[config.mk]
export PLATFORM = ihp-sg13g2
export DESIGN_NAME = gshare_ctrl
export DESIGN_NICKNAME = d
export VERILOG_FILES = /design/src/rtl/gshare_ctrl.sv
export SDC_FILE = /design/constraint.sdc
export NUM_CORES = 1
export LEC_CHECK = 0
export ABC_AREA = 0
export BUFFER_PORTS_ARGS = -buffer_cell sg13g2_buf_2
export CORE_UTILIZATION = 55
export CTS_CLUSTER_SIZE = 7
export DETAILED_ROUTE_END_ITERATION = 12
export GPL_TIMING_DRIVEN = 0
export PLACE_DENSITY = 0.8
export SYNTH_ARGS = -nofsm -noshare
export SYNTH_HDL_FRONTEND = slang
export SYNTH_SLANG_ARGS = --single-unit
[constraint.sdc]
create_clock -name clk_i -period 3.03 [get_ports clk_i]
set_clock_uncertainty 0.2 [all_clocks]
set_input_delay 0.606 -clock clk_i [delete_from_list [all_inputs] [get_ports clk_i]]
set_output_delay 0.606 -clock clk_i [all_outputs]
set_load 0.005 [all_outputs]
[src/rtl/gshare_ctrl.sv]
// gshare_ctrl: sequencing and arbitration for a 16-entry gshare BHT.
// Shares the single BHT read port between fetch lookups and execute
// resolutions, tracks in-flight branches in an in-order queue, and performs
// a read-modify-write 2-bit saturating counter update per resolved branch.
//
// Optional feature macro: GSHARE_SPEC_GHR_EN
//   defined   - speculative GHR update on lookup, repair and flush on mispredict
//   undefined - GHR shifts in the resolved outcome; no flush
//
// state | meaning
// IDLE  | no BHT write pending this cycle
// UPD   | BHT write of the latched counter is performed this cycle
module gshare_ctrl #(
  parameter  int IDX_W = 4,
  parameter  int PC_W  = 8,
  parameter  int DEPTH = 4,
  localparam int PTR_W = $clog2(DEPTH),
  localparam int CNT_W = PTR_W + 1
) (
  input  logic             clk_i,
  input  logic             rst_ni,
  input  logic             pred_valid_i,
  input  logic [PC_W-1:0]  pred_pc_i,
  output logic             pred_ready_o,
  output logic             pred_taken_o,
  input  logic             res_valid_i,
  input  logic             res_taken_i,
  output logic             res_ready_o,
  output logic [IDX_W-1:0] bht_rd_idx_o,
  input  logic [1:0]       bht_rd_data_i,
  output logic             bht_wr_en_o,
  output logic [IDX_W-1:0] bht_wr_idx_o,
  output logic [1:0]       bht_wr_data_o,
  output logic [IDX_W-1:0] ghr_o,
  output logic [CNT_W-1:0] inflight_o,
  output logic             mispredict_o
);

  localparam logic [0:0] IDLE = 1'b0;
  localparam logic [0:0] UPD  = 1'b1;

  logic [0:0]       state_q, state_d;
  logic [IDX_W-1:0] ghr_q, ghr_d;
  logic [PTR_W-1:0] rd_ptr_q, rd_ptr_d;
  logic [PTR_W-1:0] wr_ptr_q, wr_ptr_d;
  logic [CNT_W-1:0] count_q, count_d;
  logic [IDX_W-1:0] upd_idx_q, upd_idx_d;
  logic [1:0]       upd_ctr_q, upd_ctr_d;
  logic             upd_taken_q, upd_taken_d;
  logic             mispredict_q, mispredict_d;

  logic [IDX_W-1:0] q_idx_q  [DEPTH];
  logic             q_pred_q [DEPTH];
  logic [IDX_W-1:0] q_ghr_q  [DEPTH];

  logic             res_acc;
  logic             pred_acc;
  logic             wr_en;
  logic [1:0]       wr_data;
  logic [IDX_W-1:0] rd_idx;
  logic [1:0]       rd_ctr;
  logic [IDX_W-1:0] head_idx;
  logic             head_pred;
  logic [IDX_W-1:0] head_ghr;
  logic             mis;

  assign head_idx  = q_idx_q[rd_ptr_q];
  assign head_pred = q_pred_q[rd_ptr_q];
  assign head_ghr  = q_ghr_q[rd_ptr_q];

  // Arbitration: a resolve always wins the read port, lookups stall behind it
  assign res_acc  = res_valid_i && (count_q != '0);
  assign pred_acc = pred_valid_i && (count_q < CNT_W'(DEPTH)) && !res_acc;
  assign wr_en    = (state_q == UPD);
  assign mis      = res_acc && (res_taken_i != head_pred);

  // Saturating +/-1 of the latched counter for the write-back cycle
  always_comb begin
    wr_data = upd_ctr_q;
    if (upd_taken_q) begin
      if (upd_ctr_q != 2'b11) wr_data = upd_ctr_q + 2'b01;
    end else begin
      if (upd_ctr_q != 2'b00) wr_data = upd_ctr_q - 2'b01;
    end
  end

  // Read-port address mux and forwarding of the in-flight write
  always_comb begin
    rd_idx = '0;
    if (res_acc)       rd_idx = head_idx;
    else if (pred_acc) rd_idx = pred_pc_i[IDX_W-1:0] ^ ghr_q;
    rd_ctr = (wr_en && (rd_idx == upd_idx_q)) ? wr_data : bht_rd_data_i;
  end

  // Next-state logic for FSM, queue pointers, occupancy and GHR
  always_comb begin
    state_d      = state_q;
    ghr_d        = ghr_q;
    rd_ptr_d     = rd_ptr_q;
    wr_ptr_d     = wr_ptr_q;
    count_d      = count_q;
    upd_idx_d    = upd_idx_q;
    upd_ctr_d    = upd_ctr_q;
    upd_taken_d  = upd_taken_q;
    mispredict_d = mis;
    if (res_acc) begin
      state_d     = UPD;
      upd_idx_d   = head_idx;
      upd_ctr_d   = rd_ctr;
      upd_taken_d = res_taken_i;
      rd_ptr_d    = rd_ptr_q + PTR_W'(1);
      count_d     = count_q - CNT_W'(1);
`ifdef GSHARE_SPEC_GHR_EN
      if (mis) begin
        // Repair history from the snapshot and drop every younger branch
        ghr_d    = {head_ghr[IDX_W-2:0], res_taken_i};
        count_d  = '0;
        wr_ptr_d = rd_ptr_q + PTR_W'(1);
      end
`else
      ghr_d = {ghr_q[IDX_W-2:0], res_taken_i};
`endif
    end else begin
      state_d = IDLE;
      if (pred_acc) begin
        wr_ptr_d = wr_ptr_q + PTR_W'(1);
        count_d  = count_q + CNT_W'(1);
`ifdef GSHARE_SPEC_GHR_EN
        ghr_d = {ghr_q[IDX_W-2:0], rd_ctr[1]};
`endif
      end
    end
  end

  // Control registers; a reset drops any pending write
  always_ff @(posedge clk_i or negedge rst_ni) begin
    if (!rst_ni) begin
      state_q      <= IDLE;
      ghr_q        <= '0;
      rd_ptr_q     <= '0;
      wr_ptr_q     <= '0;
      count_q      <= '0;
      upd_idx_q    <= '0;
      upd_ctr_q    <= '0;
      upd_taken_q  <= 1'b0;
      mispredict_q <= 1'b0;
    end else begin
      state_q      <= state_d;
      ghr_q        <= ghr_d;
      rd_ptr_q     <= rd_ptr_d;
      wr_ptr_q     <= wr_ptr_d;
      count_q      <= count_d;
      upd_idx_q    <= upd_idx_d;
      upd_ctr_q    <= upd_ctr_d;
      upd_taken_q  <= upd_taken_d;
      mispredict_q <= mispredict_d;
    end
  end

  // Queue payload storage; validity is tracked by the pointers alone
  always_ff @(posedge clk_i) begin
    if (pred_acc) begin
      q_idx_q[wr_ptr_q]  <= rd_idx;
      q_pred_q[wr_ptr_q] <= rd_ctr[1];
      q_ghr_q[wr_ptr_q]  <= ghr_q;
    end
  end

`ifdef GSHARE_SPEC_GHR_EN
  logic unused_bits;
  assign unused_bits = ^pred_pc_i[PC_W-1:IDX_W];
`else
  logic unused_bits;
  assign unused_bits = ^{pred_pc_i[PC_W-1:IDX_W], head_ghr};
`endif

  assign pred_ready_o  = pred_acc;
  assign pred_taken_o  = pred_acc ? rd_ctr[1] : 1'b0;
  assign res_ready_o   = res_acc;
  assign bht_rd_idx_o  = rd_idx;
  assign bht_wr_en_o   = wr_en;
  assign bht_wr_idx_o  = upd_idx_q;
  assign bht_wr_data_o = wr_data;
  assign ghr_o         = ghr_q;
  assign inflight_o    = count_q;
  assign mispredict_o  = mispredict_q;

endmodule

[ihp-sg13g2_excerpts/config.mk]
# Excerpt of ihp-sg13g2/config.mk
# The design's config.mk overrides what is set with ?=.
export DONT_USE_CELLS += \
sg13g2_lgcp_1 \
sg13g2_sighold \
sg13g2_slgcp_1 \
sg13g2_dfrbp_2
export IO_PLACER_V ?= Metal2
export IO_PLACER_H ?= Metal3
export MIN_ROUTING_LAYER    ?= Metal2
export MAX_ROUTING_LAYER    ?= Metal5
[ihp-sg13g2_excerpts/tech.lef]
# Excerpt of ihp-sg13g2/lef/sg13g2_tech.lef
LAYER Metal2
  TYPE ROUTING ;
  DIRECTION VERTICAL ;
  PITCH 0.48 ;
  WIDTH 0.20 ;
END Metal2
LAYER Metal3
  TYPE ROUTING ;
  DIRECTION HORIZONTAL ;
  PITCH 0.42 ;
  WIDTH 0.20 ;
END Metal3
LAYER Metal4
  TYPE ROUTING ;
  DIRECTION VERTICAL ;
  PITCH 0.48 ;
  WIDTH 0.20 ;
END Metal4
LAYER Metal5
  TYPE ROUTING ;
  DIRECTION HORIZONTAL ;
  PITCH 0.42 ;
  WIDTH 0.20 ;
END Metal5
# Excerpt of ihp-sg13g2/lef/sg13g2_stdcell.lef
SITE CoreSite
  CLASS CORE ;
  SIZE 0.48 BY 3.78 ;
END CoreSite
[ihp-sg13g2_excerpts/setRC.tcl]
# Excerpt of ihp-sg13g2/setRC.tcl
# Resistance in kohm and capacitance in pF, per um of wire. Final timing uses extracted values instead.
set_layer_rc -layer Metal2 -resistance 2.53519E-03 -capacitance 1.69121E-04
set_layer_rc -layer Metal3 -resistance 1.54329E-03 -capacitance 1.82832E-04
set_layer_rc -layer Metal4 -resistance 6.31424E-04 -capacitance 1.66454E-04
set_layer_rc -layer Metal5 -resistance 6.84051E-04 -capacitance 8.57431E-05
set_wire_rc -signal -resistance 2.07259E-03 -capacitance 1.73072E-04
set_wire_rc -clock -resistance 2.48603E-03 -capacitance 1.44812E-04
[ihp-sg13g2_excerpts/cells.lib]
/* Excerpt of the cell library that the flow read, with its values unchanged. It holds, for a
   selection of cell families, the type with the most total area after synthesis of run 1. Some
   cells of the worst setup path after synthesis of run 1 are included. Some of that path's arcs
   have their delay table, with only the index points near the path's slews and loads. Of an arc's
   conditions, only those that set its delay on the path are kept. Further tables are examples, with
   their first few index points only. Other cells, attributes and tables are omitted. */
/* ihp-sg13g2/lib/sg13g2_stdcell_typ_1p20V_25C.lib */
library (sg13g2_stdcell_typ_1p20V_25C) {
  delay_model : table_lookup;
  capacitive_load_unit (1,pf);
  leakage_power_unit : "1pW";
  time_unit : "1ns";
  voltage_unit : "1V";
  nom_temperature : 25;
  nom_voltage : 1.2;
  operating_conditions (sg13g2_stdcell_typ_1p20V_25C) {
    process : 1;
    temperature : 25;
    voltage : 1.2;
  }
  power_lut_template (POWER_7x7ds1) {
    variable_1 : input_transition_time;
    variable_2 : total_output_net_capacitance;
  }
  lu_table_template (TIMING_DELAY_7x7ds1) {
    variable_1 : input_net_transition;
    variable_2 : total_output_net_capacitance;
  }
  power_lut_template (passive_POWER_7x1ds1) {
    variable_1 : input_transition_time;
  }
  cell (sg13g2_a21o_1) {
    area : 12.7008;
    cell_leakage_power : 158.296;
    pin (X) {
      direction : "output";
      function : "((A1*A2)+B1)";
      max_capacitance : 0.3;
    }
    pin (A1) {
      direction : "input";
      capacitance : 0.00271758;
    }
    pin (A2) {
      direction : "input";
      capacitance : 0.00280734;
    }
    pin (B1) {
      direction : "input";
      capacitance : 0.00263163;
    }
  }
  cell (sg13g2_buf_4) {
    area : 14.5152;
    pin (X) {
      direction : "output";
      function : "A";
      max_capacitance : 1.2;
      timing () {
        related_pin : "A";
        timing_sense : positive_unate;
        timing_type : combinational;
        cell_fall (TIMING_DELAY_7x7ds1) {
          index_1 ("0.0186, 0.0966, 0.174");
          index_2 ("0.001, 0.0936, 0.156");
          values ( \
            "0.0624446, 0.126646, 0.162059", \
            "0.0998451, 0.165055, 0.200625", \
            "0.124525, 0.191821, 0.227359" \
          );
        }
      }
    }
    pin (A) {
      direction : "input";
      capacitance : 0.00370215;
    }
  }
  cell (sg13g2_dfrbpq_1) {
    area : 48.9888;
    cell_leakage_power : 510.516;
    pin (Q) {
      direction : "output";
      function : "IQ";
      max_capacitance : 0.3;
    }
    pin (CLK) {
      direction : "input";
      capacitance : 0.00276968;
      internal_power () {
        rise_power (passive_POWER_7x1ds1) {
          index_1 ("0.0186, 0.0966, 0.174");
          values ( \
            "0.0110468, 0.0106605, 0.0106869" \
          );
        }
      }
    }
    pin (D) {
      direction : "input";
      capacitance : 0.00141962;
    }
    pin (RESET_B) {
      direction : "input";
      capacitance : 0.00508666;
    }
    ff (IQ,IQN) {
      clear : "RESET_B'";
      clocked_on : "CLK";
      next_state : "D";
    }
  }
  cell (sg13g2_mux2_1) {
    area : 18.144;
    cell_leakage_power : 246.339;
    pin (X) {
      direction : "output";
      function : "(!S*A0)+(S*A1)";
      max_capacitance : 0.3;
      timing () {
        related_pin : "S";
        timing_sense : negative_unate;
        timing_type : combinational;
        when : "(A0 * !A1)";
        cell_rise (TIMING_DELAY_7x7ds1) {
          index_1 ("0.0186, 0.0966");
          index_2 ("0.001, 0.0234, 0.039");
          values ( \
            "0.115562, 0.184804, 0.228487", \
            "0.148863, 0.218209, 0.261906" \
          );
        }
      }
      internal_power () {
        related_pin : "S";
        rise_power (POWER_7x7ds1) {
          index_1 ("0.0186, 0.0966, 0.174");
          index_2 ("0.001, 0.0234, 0.039");
          values ( \
            "0.00907677, 0.00945737, 0.00948487", \
            "0.00898543, 0.00934673, 0.00940513", \
            "0.00895423, 0.00924473, 0.00930633" \
          );
        }
      }
    }
    pin (A0) {
      direction : "input";
      capacitance : 0.00278055;
    }
    pin (A1) {
      direction : "input";
      capacitance : 0.00288461;
    }
    pin (S) {
      direction : "input";
      capacitance : 0.00505031;
    }
  }
  cell (sg13g2_nand2_2) {
    area : 10.8864;
    pin (Y) {
      direction : "output";
      function : "!(A*B)";
      max_capacitance : 0.6;
      timing () {
        related_pin : "B";
        timing_sense : negative_unate;
        timing_type : combinational;
        cell_fall (TIMING_DELAY_7x7ds1) {
          index_1 ("0.0966, 0.174, 0.3294");
          index_2 ("0.001, 0.0468");
          values ( \
            "0.0573555, 0.170153", \
            "0.0707263, 0.201703", \
            "0.0874377, 0.253501" \
          );
        }
      }
    }
    pin (A) {
      direction : "input";
      capacitance : 0.00559162;
    }
    pin (B) {
      direction : "input";
      capacitance : 0.00571313;
    }
  }
  cell (sg13g2_nand3_1) {
    area : 9.072;
    pin (Y) {
      direction : "output";
      function : "!(A*B*C)";
      max_capacitance : 0.3;
      timing () {
        related_pin : "A";
        timing_sense : negative_unate;
        timing_type : combinational;
        cell_fall (TIMING_DELAY_7x7ds1) {
          index_1 ("0.174, 0.3294");
          index_2 ("0.001, 0.0234");
          values ( \
            "0.0856332, 0.252329", \
            "0.108146, 0.311207" \
          );
        }
      }
    }
    pin (A) {
      direction : "input";
      capacitance : 0.00287977;
    }
    pin (B) {
      direction : "input";
      capacitance : 0.00300949;
    }
    pin (C) {
      direction : "input";
      capacitance : 0.00297917;
    }
  }
  cell (sg13g2_nor2_1) {
    area : 7.2576;
    cell_leakage_power : 82.9235;
    pin (Y) {
      direction : "output";
      function : "!(A+B)";
      max_capacitance : 0.3;
    }
    pin (A) {
      direction : "input";
      capacitance : 0.00304068;
    }
    pin (B) {
      direction : "input";
      capacitance : 0.00291906;
    }
  }
  cell (sg13g2_o21ai_1) {
    area : 9.072;
    pin (Y) {
      direction : "output";
      function : "!((A1+A2)*B1)";
      max_capacitance : 0.3;
      timing () {
        related_pin : "A1";
        timing_sense : negative_unate;
        timing_type : combinational;
        cell_rise (TIMING_DELAY_7x7ds1) {
          index_1 ("0.0186, 0.0966, 0.174");
          index_2 ("0.001, 0.0234, 0.039");
          values ( \
            "0.0668415, 0.223627, 0.330984", \
            "0.0953483, 0.256032, 0.363672", \
            "0.113884, 0.283765, 0.391799" \
          );
        }
      }
    }
    pin (A1) {
      direction : "input";
      capacitance : 0.00337155;
    }
    pin (A2) {
      direction : "input";
      capacitance : 0.0033406;
    }
    pin (B1) {
      direction : "input";
      capacitance : 0.00320963;
    }
  }
  cell (sg13g2_xnor2_1) {
    area : 14.5152;
    cell_leakage_power : 194.767;
    pin (Y) {
      direction : "output";
      function : "!(A^B)";
      max_capacitance : 0.3;
      timing () {
        related_pin : "B";
        timing_sense : non_unate;
        timing_type : combinational;
        cell_rise (TIMING_DELAY_7x7ds1) {
          index_1 ("0.174, 0.3294");
          index_2 ("0.001, 0.0234");
          values ( \
            "0.0931871, 0.250497", \
            "0.117208, 0.310498" \
          );
        }
      }
    }
    pin (A) {
      direction : "input";
      capacitance : 0.00562179;
    }
    pin (B) {
      direction : "input";
      capacitance : 0.00508831;
    }
  }
}
# Use of the excerpt's cells after synthesis of run 1
[synth_cell_usage] cell="dfrbpq_1" count=39 total_area_um2=1910.6
[synth_cell_usage] cell="mux2_1" count=15 total_area_um2=272.2
[synth_cell_usage] cell="a21o_1" count=11 total_area_um2=139.7
[synth_cell_usage] cell="xnor2_1" count=9 total_area_um2=130.6
[synth_cell_usage] cell="nor2_1" count=16 total_area_um2=116.1
[synth_cell_usage] cell="o21ai_1" count=12 total_area_um2=108.9
[synth_cell_usage] cell="nand3_1" count=11 total_area_um2=99.8
[synth_cell_usage] cell="buf_4" count=2 total_area_um2=29.0
[synth_cell_usage] cell="nand2_2" count=1 total_area_um2=10.9
[synth_cell_usage] cell="other types (22)" count=85 total_area_um2=990.4
[synth_cell_usage] cell="all cells" count=201 total_area_um2=3808.2

# Worst setup path after synthesis of run 1, arc by arc
# Ideal clock, no wire load.
[synth_launch] path_type="input to output" input_arrival_ns=0.6060
[synth_arcs] cell="buf_4" pins="A->X" edges="fall->fall" in_slew_ns=0.0000 load_cap_pF=0.0247 cell_delay_ns=0.0699
[synth_arcs] cell="o21ai_1" pins="B1->Y" edges="fall->rise" in_slew_ns=0.0331 load_cap_pF=0.0147 cell_delay_ns=0.0804
[synth_arcs] cell="nand2_2" pins="B->Y" edges="rise->fall" in_slew_ns=0.1822 load_cap_pF=0.0227 cell_delay_ns=0.1346
[synth_arcs] cell="o21ai_1" pins="A1->Y" edges="fall->rise" in_slew_ns=0.0949 load_cap_pF=0.0217 cell_delay_ns=0.2429
[synth_arcs] cell="xnor2_1" pins="B->Y" edges="rise->rise" in_slew_ns=0.2462 load_cap_pF=0.0170 cell_delay_ns=0.2290
[synth_arcs] cell="nand3_1" pins="A->Y" edges="rise->fall" in_slew_ns=0.1986 load_cap_pF=0.0050 cell_delay_ns=0.1200
[synth_arcs] cell="mux2_1" pins="S->X" edges="fall->rise" in_slew_ns=0.0947 load_cap_pF=0.0050 cell_delay_ns=0.1604
[synth_capture] t_arrival_ns=1.6433 t_required_ns=2.2240 slack_ns=0.5807

==> summary.txt, run 1 <==
Synth
  • Syn Area/Cell: about 19 um^2
  • Register area share after synthesis: 0.502
  • Mapped Area: 3810 um^2
  • Synth unique cells: 31
  • Post-Synthesis Cells: 201
  • FF+latch count, synth: 39
  • Ys Warns: 1

Clocking
  • CTS Buf Count: 9
  • CTS clk-pin slew, worst paths: approximately 40 ps
  • Clock root buffer: buf_4
  • Worst-case clock buffer depth: 2
  • H-tree Lvls: 3
  • Later-pin clock latency in the skew report: between 200 and 250 ps
  • CTS tree: built
  • Post-CTS Resized: 0
  • Clock Sinks: 39

Place
  • Number of port buffers: 31
  • Routability cong.: around 0.45
  • Setup WS pre-CTS: roughly 110 ps
  • Dpl hpwl: slightly above 5000 um

STA
  • Final setup viols: 0
  • Max Freq: approximately 0.35 GHz
  • Tcrit/Tclk final: 0.952
  • Final Hold Fails: 0
  • RSZ-0062 raised after global routing: no
  • Slew Limit Fails: 0
  • Setup_tns: 0 ps
  • Slew @ Worst Pin: 399 ps
  • Final worst slack: between 100 and 150 ps
  • Final Critical Period: 2890 ps
  • Max-fanout violation count: 0
  • Slew Limit Headroom: 0.841

Route
  • First-iteration detailed-routing DRC count: 89
  • Via/cell ratio: around 6.0
  • DR DRC count: 0
  • DRT Pass-1 Iters: 4
  • Vias: approximately 1600
  • WL/cell: around 24 um
  • Total wire length: roughly 6600 um
  • Detail Route Antenna Nets: 0

Layout
  • Synthesis-to-finish area growth: 16.5%
  • Core Util, Final: 0.677
  • N_diodes: 0
  • Commonest non-fill, non-tap cell in the layout: dfrbpq_1
  • Register area: ~1900 um^2
  • Share of cells above drive strength 1: 0.192
  • # nets final: 287
  • Final-layout fill cell count: roughly 330
  • Commonest non-fill, non-tap cells in the layout: dfrbpq_1 (39), buf_2 (31), tiehi (20)
  • Area of the multi-input gates: roughly 1700 um^2

Setup path
  • Worst reg-to-reg path cell count: 9
  • CP max stage delay: between 200 and 300 ps
  • Worst-path cell chain: buf_4 > buf_1 > o21ai_1 > nand2_2 > inv_1 > a21oi_2 > mux2_1 > nand3_1 > mux2_1 > buf_2
  • Critical Path Start: res_valid_i
  • Highest net fanout along the worst path: 8
  • Crit path kind: in2out
  • Crit-path most repeated cell: mux2_1
  • CP required: roughly 2200 ps
  • R2r setup slk: 1110 ps
  • Reg-to-Reg Start: rd_ptr_q[0]
  • Worst Path Arrival: around 2100 ps
  • Critical R2R Capture: q_pred_q[2]
  • Crit path max-delay cell type: mux2_1
  • CP Capture Type: output pin
  • Critical Path Source Type: primary input

Global routing
  • GRT Util Overall: 0.0676
  • Antenna violations before repair: 0
  • Vias in the first global route: about 1700
  • GR Overflow Total: 0
  • Largest net degree at the start of global routing: 9
  • First-pass GRT wire length: around 10000 um

Floorplanning
  • Initial Utilization: 0.581
  • Rows: 21
  • Die width: between 100 and 150 um
  • Core ar.: around 6600 um^2
  • Tapcells: 0
  • Die H: 118 um
  • Top Ports: 37
  • DIE AREA: roughly 14000 um^2

Pwr
  • Logic pwr share: 0.356
  • Cell leakage power: between 0.15 and 0.2 uW
  • Part of the power in registers: 0.537
  • Switch Pwr: 548 uW
  • Cell Pwr Density: 466 nW/um^2
  • Clock network fraction of design power: 0.107
  • Max VDD drop: around 1.8 mV
  • Sw Share: 0.265
  • Internal Power: approximately 1500 uW

Worst hold path
  • Worst Hold Path EP: q_idx_q[0][0]
  • Hold Crit Class: reg2reg
  • Hold Path Origin: q_idx_q[0][0]
  • Hold depth: 2

Run status
  • Status: finished clean

Run
  • Max-cap violations: 0
-- how the worst max path moves through the flow --
stage	end	cells after the start	slack, ps
after floorplan	pred_taken_o	7	580
after global placement	pred_taken_o	8	260
after detailed placement	pred_taken_o	9	110
after CTS	pred_taken_o	9	110
after global routing	pred_taken_o	10	30
final	pred_taken_o	10	140
-- through the flow --
stage | power (uW) | area [um^2] | instances | hold slack, ps
finish | 2070 | 4440 | 271 | 92.0
global route | 2190 | 4440 | 271 | 113
CTS | 2080 | 4430 | 270 | 91.9
detailed placement | 1860 | 4290 | 260 | 80.4
global placement | 1820 | 4230 | 251 | 75.8
floorplan | 1620 | 3950 | 220 | 62.2
-- area by class of cell --
| class | instances | area share |
|---|---|---|
| Sequential cell | 39 | 0.431 |
| Multi-Input combinational cell | 141 | 0.387 |
| Timing Repair Buffer | 41 | 0.0798 |
| Tie cell | 20 | 0.0327 |
| Clock buffer | 9 | 0.0294 |
| Buffer | 9 | 0.0254 |
| Inverter | 11 | 0.0135 |
| Clock inverter | 1 | 0.00123 |
-- power groups by stage --
stage	clock [uW]	sequential, uW	combinational (uW)
floorplan	0	1090	525
global placement	0	1110	706
detailed placement	0	1120	737
CTS	226	1110	741
global route	250	1130	808
finish	221	1110	737
-- logic make-up (layout without fill, tap and decap cells) --
family                 after synthesis  after routing  share of synthesized area
buffers and inverters               20             71                     0.0453
AND/OR/NAND/NOR                     73             73                      0.172
other                                1             20                    0.00191
XOR/XNOR                            12             12                     0.0457
multiplexers                        24             24                      0.142
flip-flops                          39             39                      0.502
AO/OA/AOI/OAI                       32             32                     0.0914
-- what timing repair did --
| action | CTS | global route |
|---|---|---|
| setup buffers | 0 | 1 |
| hold buffers | 0 | 0 |
| endpoints found under the setup margin | 0 | 1 |
-- state kept, by name (all words and copies together), names as in the netlist --
| name | cells |
|---|---|
| bht_wr_idx_o | 4 |
| mispredict_o | 1 |
| upd_ctr_q | 2 |
| bht_wr_en_o | 1 |
| inflight_o | 3 |
| wr_ptr_q | 2 |
| q_pred_q | 4 |
| q_idx_q | 16 |
| rd_ptr_q | 2 |
| ghr_o | 4 |
-- synthesized netlist by cell type (all sizes together) --
library cell	count	area, um^2
and2	2	18.1
nand3	11	99.8
or3	2	27.2
xnor2	9	131
nand2	15	112
and3	3	38.1
nor2	16	116
mux4	5	191
dfrbpq	39	1910
o21ai	12	109
a21o	11	140
a22oi	7	75.9
nand3b	2	25.4
inv	11	59.9
tiehi	1	7.26
nand2b	6	54.4
nand4	7	76.2
a21oi	2	23.6
mux2	19	352
buf	9	112
or2	3	27.2
nor3	2	18.1
nor2b	4	39.9
xor2	3	43.5
-- per-layer routing --
| layer | routed length, um | global-route usage | part of all wire |
|---|---|---|---|
| Metal5 | 0 | 0 | 0 |
| Metal4 | 163 | 0 | 0.025 |
| Metal2 | 3540 | 0.172 | 0.54 |
| Metal3 | 2890 | 0.107 | 0.44 |
-- critical path: cells and delay by family --
family                 cells  cell delay [ps]
buffers and inverters      4              430
AOI/OAI and AO/OA          2              320
muxes                      2              420
and+or+nand+nor            2              310
(Power assumes the default switching activity.)
==> inputs of run 2 (changes only) <==
- CORE_UTILIZATION: 55 -> 51
- PLACE_DENSITY: 0.8 -> 0.77
- clock period: 3.03 -> 2.4 ns (I/O delays scaled with it)
==> run 2 against run 1 <==
Compared with the run above: non-clock buffer count rose by 5; routed wire length fell by 1.1%; clock power rose by 27%; die area rose by 5.5%; sequential share of layout area fell by 0.40 points; sequential power rose by 27%; cell area rose by 0.94%; global-route usage fell by 0.29 points; critical endpoint unchanged.
==> summary.txt, run 2 (synthesis results as in run 1) <==
Floorplanning
  • Rows: 22
  • Top Ports: 37
  • Tapcells: 0
  • Core ar.: ~7000 um^2
  • DIE AREA: approximately 15000 um^2
  • Die H: between 100 and 150 um
  • Initial Utilization: 0.533
  • Die width: roughly 120 um

Route
  • WL Metal3: 2830 um
  • Metal2 Wirelength: about 3600 um
  • Total wire length: about 6500 um
  • Via/cell ratio: between 5 and 6
  • First-iteration detailed-routing DRC count: between 70 and 80
  • Detail Route Antenna Nets: 0
  • WL/cell: around 24 um
  • Length of routed Metal4 wiring: about 100 um
  • DRT Pass-1 Iters: 4
  • Vias: 1632
  • DR DRC count: 0

Clocking
  • CTS tree: built
  • H-tree Lvls: 3
  • Clock Sinks: 39
  • Clock root buffer: buf_4
  • CTS clk-pin slew, worst paths: roughly 40 ps
  • Worst-case clock buffer depth: 2
  • Hold Buf Count CTS: 0
  • CTS Buf Count: 9
  • Later-pin clock latency in the skew report: approximately 220 ps

Layout
  • Fin area: around 4500 um^2
  • # nets final: 292
  • Commonest non-fill, non-tap cells in the layout: dfrbpq_1 (39), buf_2 (32), tiehi (20)
  • Final-layout fill cell count: around 360
  • Largest Register: q_idx_q
  • Commonest non-fill, non-tap cell in the layout: dfrbpq_1
  • Share of cells above drive strength 1: 0.199
  • N_diodes: 0
  • Synthesis-to-finish area growth: 17.6%
  • Fin cells: between 200 and 300
  • Max FFs per register: 16

Setup path
  • Critical Path Source Type: primary input
  • Worst Path Arrival: approximately 1600 ps
  • CP Capture Type: output pin
  • Worst-path cell chain: buf_4 > buf_2 > o21ai_1 > buf_1 > nand3_1 > a21o_1 > a22oi_1 > nand3_1 > mux2_1 > buf_2
  • Highest net fanout along the worst path: 8
  • CP max stage delay: approximately 160 ps
  • CP required: ~1700 ps
  • Crit path max-delay cell type: mux2_1
  • Crit path kind: in2out

Place
  • Dpl hpwl: slightly above 5000 um
  • Routability cong.: 0.447
  • Placed cells: 260
  • Dpl cell area: roughly 4300 um^2
  • Number of port buffers: 31

Pwr
  • Total power: ~2600 uW
  • Cell leakage power: 0.190 uW
  • Cell Pwr Density: 588 nW/um^2
  • Max VDD drop: between 4 and 5 mV

Global routing
  • GRT Util Overall: 0.0647
  • First-pass GRT wire length: just over 10000 um
  • GR Overflow Total: 0
  • Largest net degree at the start of global routing: 9
  • Antenna violations before repair: 0
  • Vias in the first global route: around 1700

Worst hold path
  • Hold Crit Class: reg2reg

STA
  • Slew Limit Fails: 0
  • Max Freq: between 0.4 and 0.5 GHz
  • Slew Limit Headroom: 0.842
  • Max-fanout violation count: 0
  • Final Critical Period: roughly 2300 ps
  • RSZ-0062 raised after global routing: no
  • Slew @ Worst Pin: ~400 ps
  • Tcrit/Tclk final: 0.961
  • Final Hold Fails: 0
  • Final setup viols: 0

Run status
  • Status: finished clean

Run
  • Max-cap violations: 0
## run 2: cell count changes in the layout (fill, tap and decap cells not counted)
cell | before | now
buf_1 | 15 | 19
mux2_1 | 15 | 14
inv_1 | 12 | 11
mux2_2 | 4 | 5
inv_2 | 0 | 1
buf_2 | 31 | 32
## run 2: final cells by class
| cell class | instances | area (um^2) | area share |
|---|---|---|---|
| inverters | 11 | 61.7 | 0.0138 |
| tie cells | 20 | 145 | 0.0324 |
| plain buffers | 9 | 112 | 0.0251 |
| repair buffers | 46 | 392 | 0.0875 |
| clock inverters | 1 | 5.44 | 0.00122 |
| flip-flops and latches | 39 | 1910 | 0.427 |
| multi-input cells | 141 | 1720 | 0.384 |
| clock buffers | 9 | 131 | 0.0292 |
## run 2: per-stage QoR
step / hold slack (ps) / TNS (ps) / worst slack, ps / utilization
2_1_floorplan: 62.2 / 0 / 203 / -
3_3_place_gp: 76.7 / -114 / -114 / 0.592
3_5_place_dp: 87.5 / -295 / -250 / 0.601
4_1_cts: 99.8 / 0 / 34.1 / 0.624
5_1_grt: 120 / 0 / 3.56 / 0.627
6_report: 96.6 / 0 / 94.1 / 0.627
## run 2: report_power, final
group / switching [uW] / internal (uW) / total, uW
clock: 141 / 139 / 280
sequential: 135 / 1270 / 1410
combinational: 425 / 523 / 948
## run 2: worst max-delay path, delay by kind of cell
| family | cells | cell delay (ps) |
|---|---|---|
| AO/OA/AOI/OAI | 3 | 370 |
| buffers and inverters | 4 | 360 |
| AND/OR/NAND/NOR | 2 | 250 |
| multiplexers | 1 | 160 |
## run 2: what timing repair did
| item | in CTS | in global routing |
|---|---|---|
| pin swaps | 5 | 1 |
| setup buffers | 4 | 2 |
| endpoints found under the setup margin | 1 | 1 |
| resized for setup | 1 | 2 |
## run 2: final timing paths
path                            endpoint     startpoint  slack [ps]  depth (start not counted)
setup / recovery            pred_taken_o    res_valid_i          90                         10
hold / removal             q_idx_q[2][0]  q_idx_q[2][0]         100                          2
setup reg to reg            upd_ctr_q[1]    rd_ptr_q[0]         480                         10
hold reg to reg            q_idx_q[2][0]  q_idx_q[2][0]         100                          2
max in group asynchronous    bht_wr_en_o         rst_ni        1290                          3
min in group asynchronous   upd_ctr_q[1]         rst_ni         410                          2
## run 2: routing by layer
layer | share of wire | track usage | vias up
Metal3 | 0.43 | 0.100 | 22
Metal4 | 0.016 | 0 | 0
Metal1 | - | - | 869
Metal2 | 0.55 | 0.166 | 741
Metal5 | 0 | 0 | -
==> inputs of run 3 (changes only) <==
--- a/config.mk
+++ b/config.mk
@@ -6,6 +6,6 @@
 export NUM_CORES = 1
 export LEC_CHECK = 0
-export ABC_AREA = 0
 export BUFFER_PORTS_ARGS = -buffer_cell sg13g2_buf_2
+export CAP_MARGIN = 20
 export CORE_UTILIZATION = 51
 export CTS_CLUSTER_SIZE = 7
--- a/constraint.sdc
+++ b/constraint.sdc
@@ -3,3 +3,3 @@
 set_input_delay 0.48 -clock clk_i [delete_from_list [all_inputs] [get_ports clk_i]]
 set_output_delay 0.48 -clock clk_i [all_outputs]
-set_load 0.005 [all_outputs]
+set_load 0.1 [all_outputs]
==> run 3 against run 2 <==
Compared with the run above: clock-buffer cell count up 5; register-to-register slack worse by 20 ps; global-route usage did not move; final cell count up 3.3%; highest routed layer is now Metal5; flip-flop and latch count unchanged; die area is the same; cell area rose by 2.8%; non-clock buffer count increased by 4; sequential power is essentially flat; total power increased by 22%.
==> summary.txt, run 3 (synthesis results as in run 1) <==
Run status
  • Status: finished clean

Layout
  • Fin cells: between 200 and 300
  • Max FFs per register: 16
  • Synthesis-to-finish area growth: 20.9%
  • Share of cells above drive strength 1: 0.204
  • Core Util, Final: 0.644
  • # nets final: approximately 300
  • Fin area: between 4000 and 5000 um^2
  • Commonest non-fill, non-tap cell in the layout: dfrbpq_1
  • Commonest non-fill, non-tap cells in the layout: dfrbpq_1 (37), buf_2 (31), buf_1 (28)
  • Register area: between 1500 and 2000 um^2
  • Area of the multi-input gates: between 1500 and 2000 um^2
  • Final-layout fill cell count: roughly 340
  • N_diodes: 0
  • Largest Register: q_idx_q

Global routing
  • Antenna violations before repair: 0
  • GRT Util Overall: 0.0647
  • Metal4 usage in global routing: 0
  • Largest net degree at the start of global routing: 9
  • Metal2 GRT Util: 0.167
  • GR Overflow Total: 0
  • Vias in the first global route: 1708
  • GRT busiest layer: Metal2
  • Metal3 Usage GRT: 0.0998
  • First-pass GRT wire length: 10400 um

Floorplanning
  • Tapcells: 0
  • Die width: about 120 um
  • Initial Utilization: 0.533
  • Rows: 22
  • Core ar.: a little over 7000 um^2
  • Die H: around 120 um
  • Top Ports: 37
  • DIE AREA: about 15000 um^2

Pwr
  • Cell leakage power: ~0.19 uW
  • Cell Pwr Density: between 600 and 700 nW/um^2
  • Max VDD drop: between 6 and 7 mV
  • Total power: between 3000 and 4000 uW

Route
  • Vias: about 1700
  • DRT Pass-1 Iters: 4
  • First-iteration detailed-routing DRC count: 85
  • DR DRC count: 0
  • WL/cell: ~24 um
  • Detail Route Antenna Nets: 0
  • Total wire length: 6700 um
  • Via/cell ratio: ~6

STA
  • Setup_tns: 0 ps
  • Final Critical Period: approximately 2300 ps
  • Slew @ Worst Pin: ~400 ps
  • Max Freq: ~0.43 GHz
  • Slew Limit Headroom: 0.839
  • Tcrit/Tclk final: 0.963
  • Final setup viols: 0
  • Final Hold Fails: 0
  • Max-fanout violation count: 0
  • Slew Limit Fails: 0

Setup path
  • CP Capture Type: output pin
  • CP max stage delay: between 150 and 200 ps
  • Reg-to-Reg Start: inflight_o[0]
  • CP delay by family, top: compound AO/OA/AOI/OAI gates
  • CP required: 1720 ps
  • Crit path max-delay cell type: nand3_1
  • Crit path kind: in2out
  • Critical Path Source Type: primary input
  • Critical R2R Capture: q_pred_q[0]
  • Highest net fanout along the worst path: 8
  • Crit-path most repeated cell: nand3_1
  • WP depth: 9
  • Worst Path Arrival: between 1500 and 2000 ps
  • Worst-path cell chain: buf_16 > buf_2 > o21ai_1 > nand3_1 > a21o_1 > a22oi_1 > nand3_1 > mux2_2 > buf_8
  • Worst reg-to-reg path cell count: 12
  • Critical Path Start: res_valid_i
  • WP buf/inv: 3
  • R2r setup slk: approximately 460 ps
  • Critical Path Sink: pred_taken_o

Place
  • Placed cells: 260
  • Dpl cell area: ~4300 um^2
  • Routability cong.: 0.448
  • Number of port buffers: 31
  • Dpl hpwl: about 5000 um

Clocking
  • H-tree Lvls: 3
  • Hold Buf Count CTS: 0
  • CTS Buf Count: 9
  • Clock Sinks: 39
  • Worst-case clock buffer depth: 2
  • CTS tree: built
  • Later-pin clock latency in the skew report: about 230 ps
  • CTS clk-pin slew, worst paths: 50 ps
  • Clock root buffer: buf_4

Worst hold path
  • Hold Crit Class: reg2reg

Run
  • Max-cap violations: 0
## run 3: final cells by class
cell class	instances	share of cell area
Sequential cell	39	0.416
Multi-Input combinational cell	141	0.374
Timing Repair Buffer	50	0.0946
Clock buffer	14	0.0363
Buffer	9	0.0331
Tie cell	20	0.0315
Inverter	11	0.0134
Clock inverter	1	0.00118
## run 3: timing repair
| action | in CTS | in global routing |
|---|---|---|
| setup endpoints to repair | 1 | 1 |
| cloned | 0 | 0 |
| setup buffers | 7 | 3 |
| hold endpoints to repair | 0 | 0 |
| pin swaps | 5 | 4 |
| resized for setup | 2 | 4 |
## run 3: per-layer routing
metal / routed length, um / part of all wire
Metal4: 233 / 0.035
Metal2: 3530 / 0.53
Metal3: 2920 / 0.44
Metal5: 15 / 0.0022
## run 3: worst min path at each step
| stage | startpoint | end | slack, ps | cells past startpoint |
|---|---|---|---|---|
| finish | q_idx_q[2][0] | q_idx_q[2][0] | 90 | 2 |
| global route | q_idx_q[2][0] | q_idx_q[2][0] | 110 | 2 |
| CTS | q_idx_q[2][0] | q_idx_q[2][0] | 90 | 2 |
| detailed placement | q_idx_q[2][0] | q_idx_q[2][0] | 80 | 2 |
| global placement | q_idx_q[3][0] | q_idx_q[3][0] | 80 | 2 |
| floorplan | q_idx_q[1][0] | q_idx_q[1][0] | 60 | 2 |
## run 3: power by group
part / switching [uW] / total [uW] / internal [uW]
clock network: 151 / 314 / 162
registers: 138 / 1410 / 1270
logic: 923 / 1480 / 555
total: 1210 / 3200 / 1990
## run 3: tightest hold or removal path, stage by stage, from the launching register on
cell,delay (ps)
dfrbpq_1,180
nand2_1,30
o21ai_1,40
## run 3: metrics by stage
step / hold slack, ps / worst slack, ps
2_1_floorplan: 62.2 / -778
4_1_cts: 94.2 / 1.06
5_1_grt: 109 / -3.98
6_report: 90.8 / 88.4
3_3_place_gp: 76.8 / -271
3_5_place_dp: 80.4 / -369
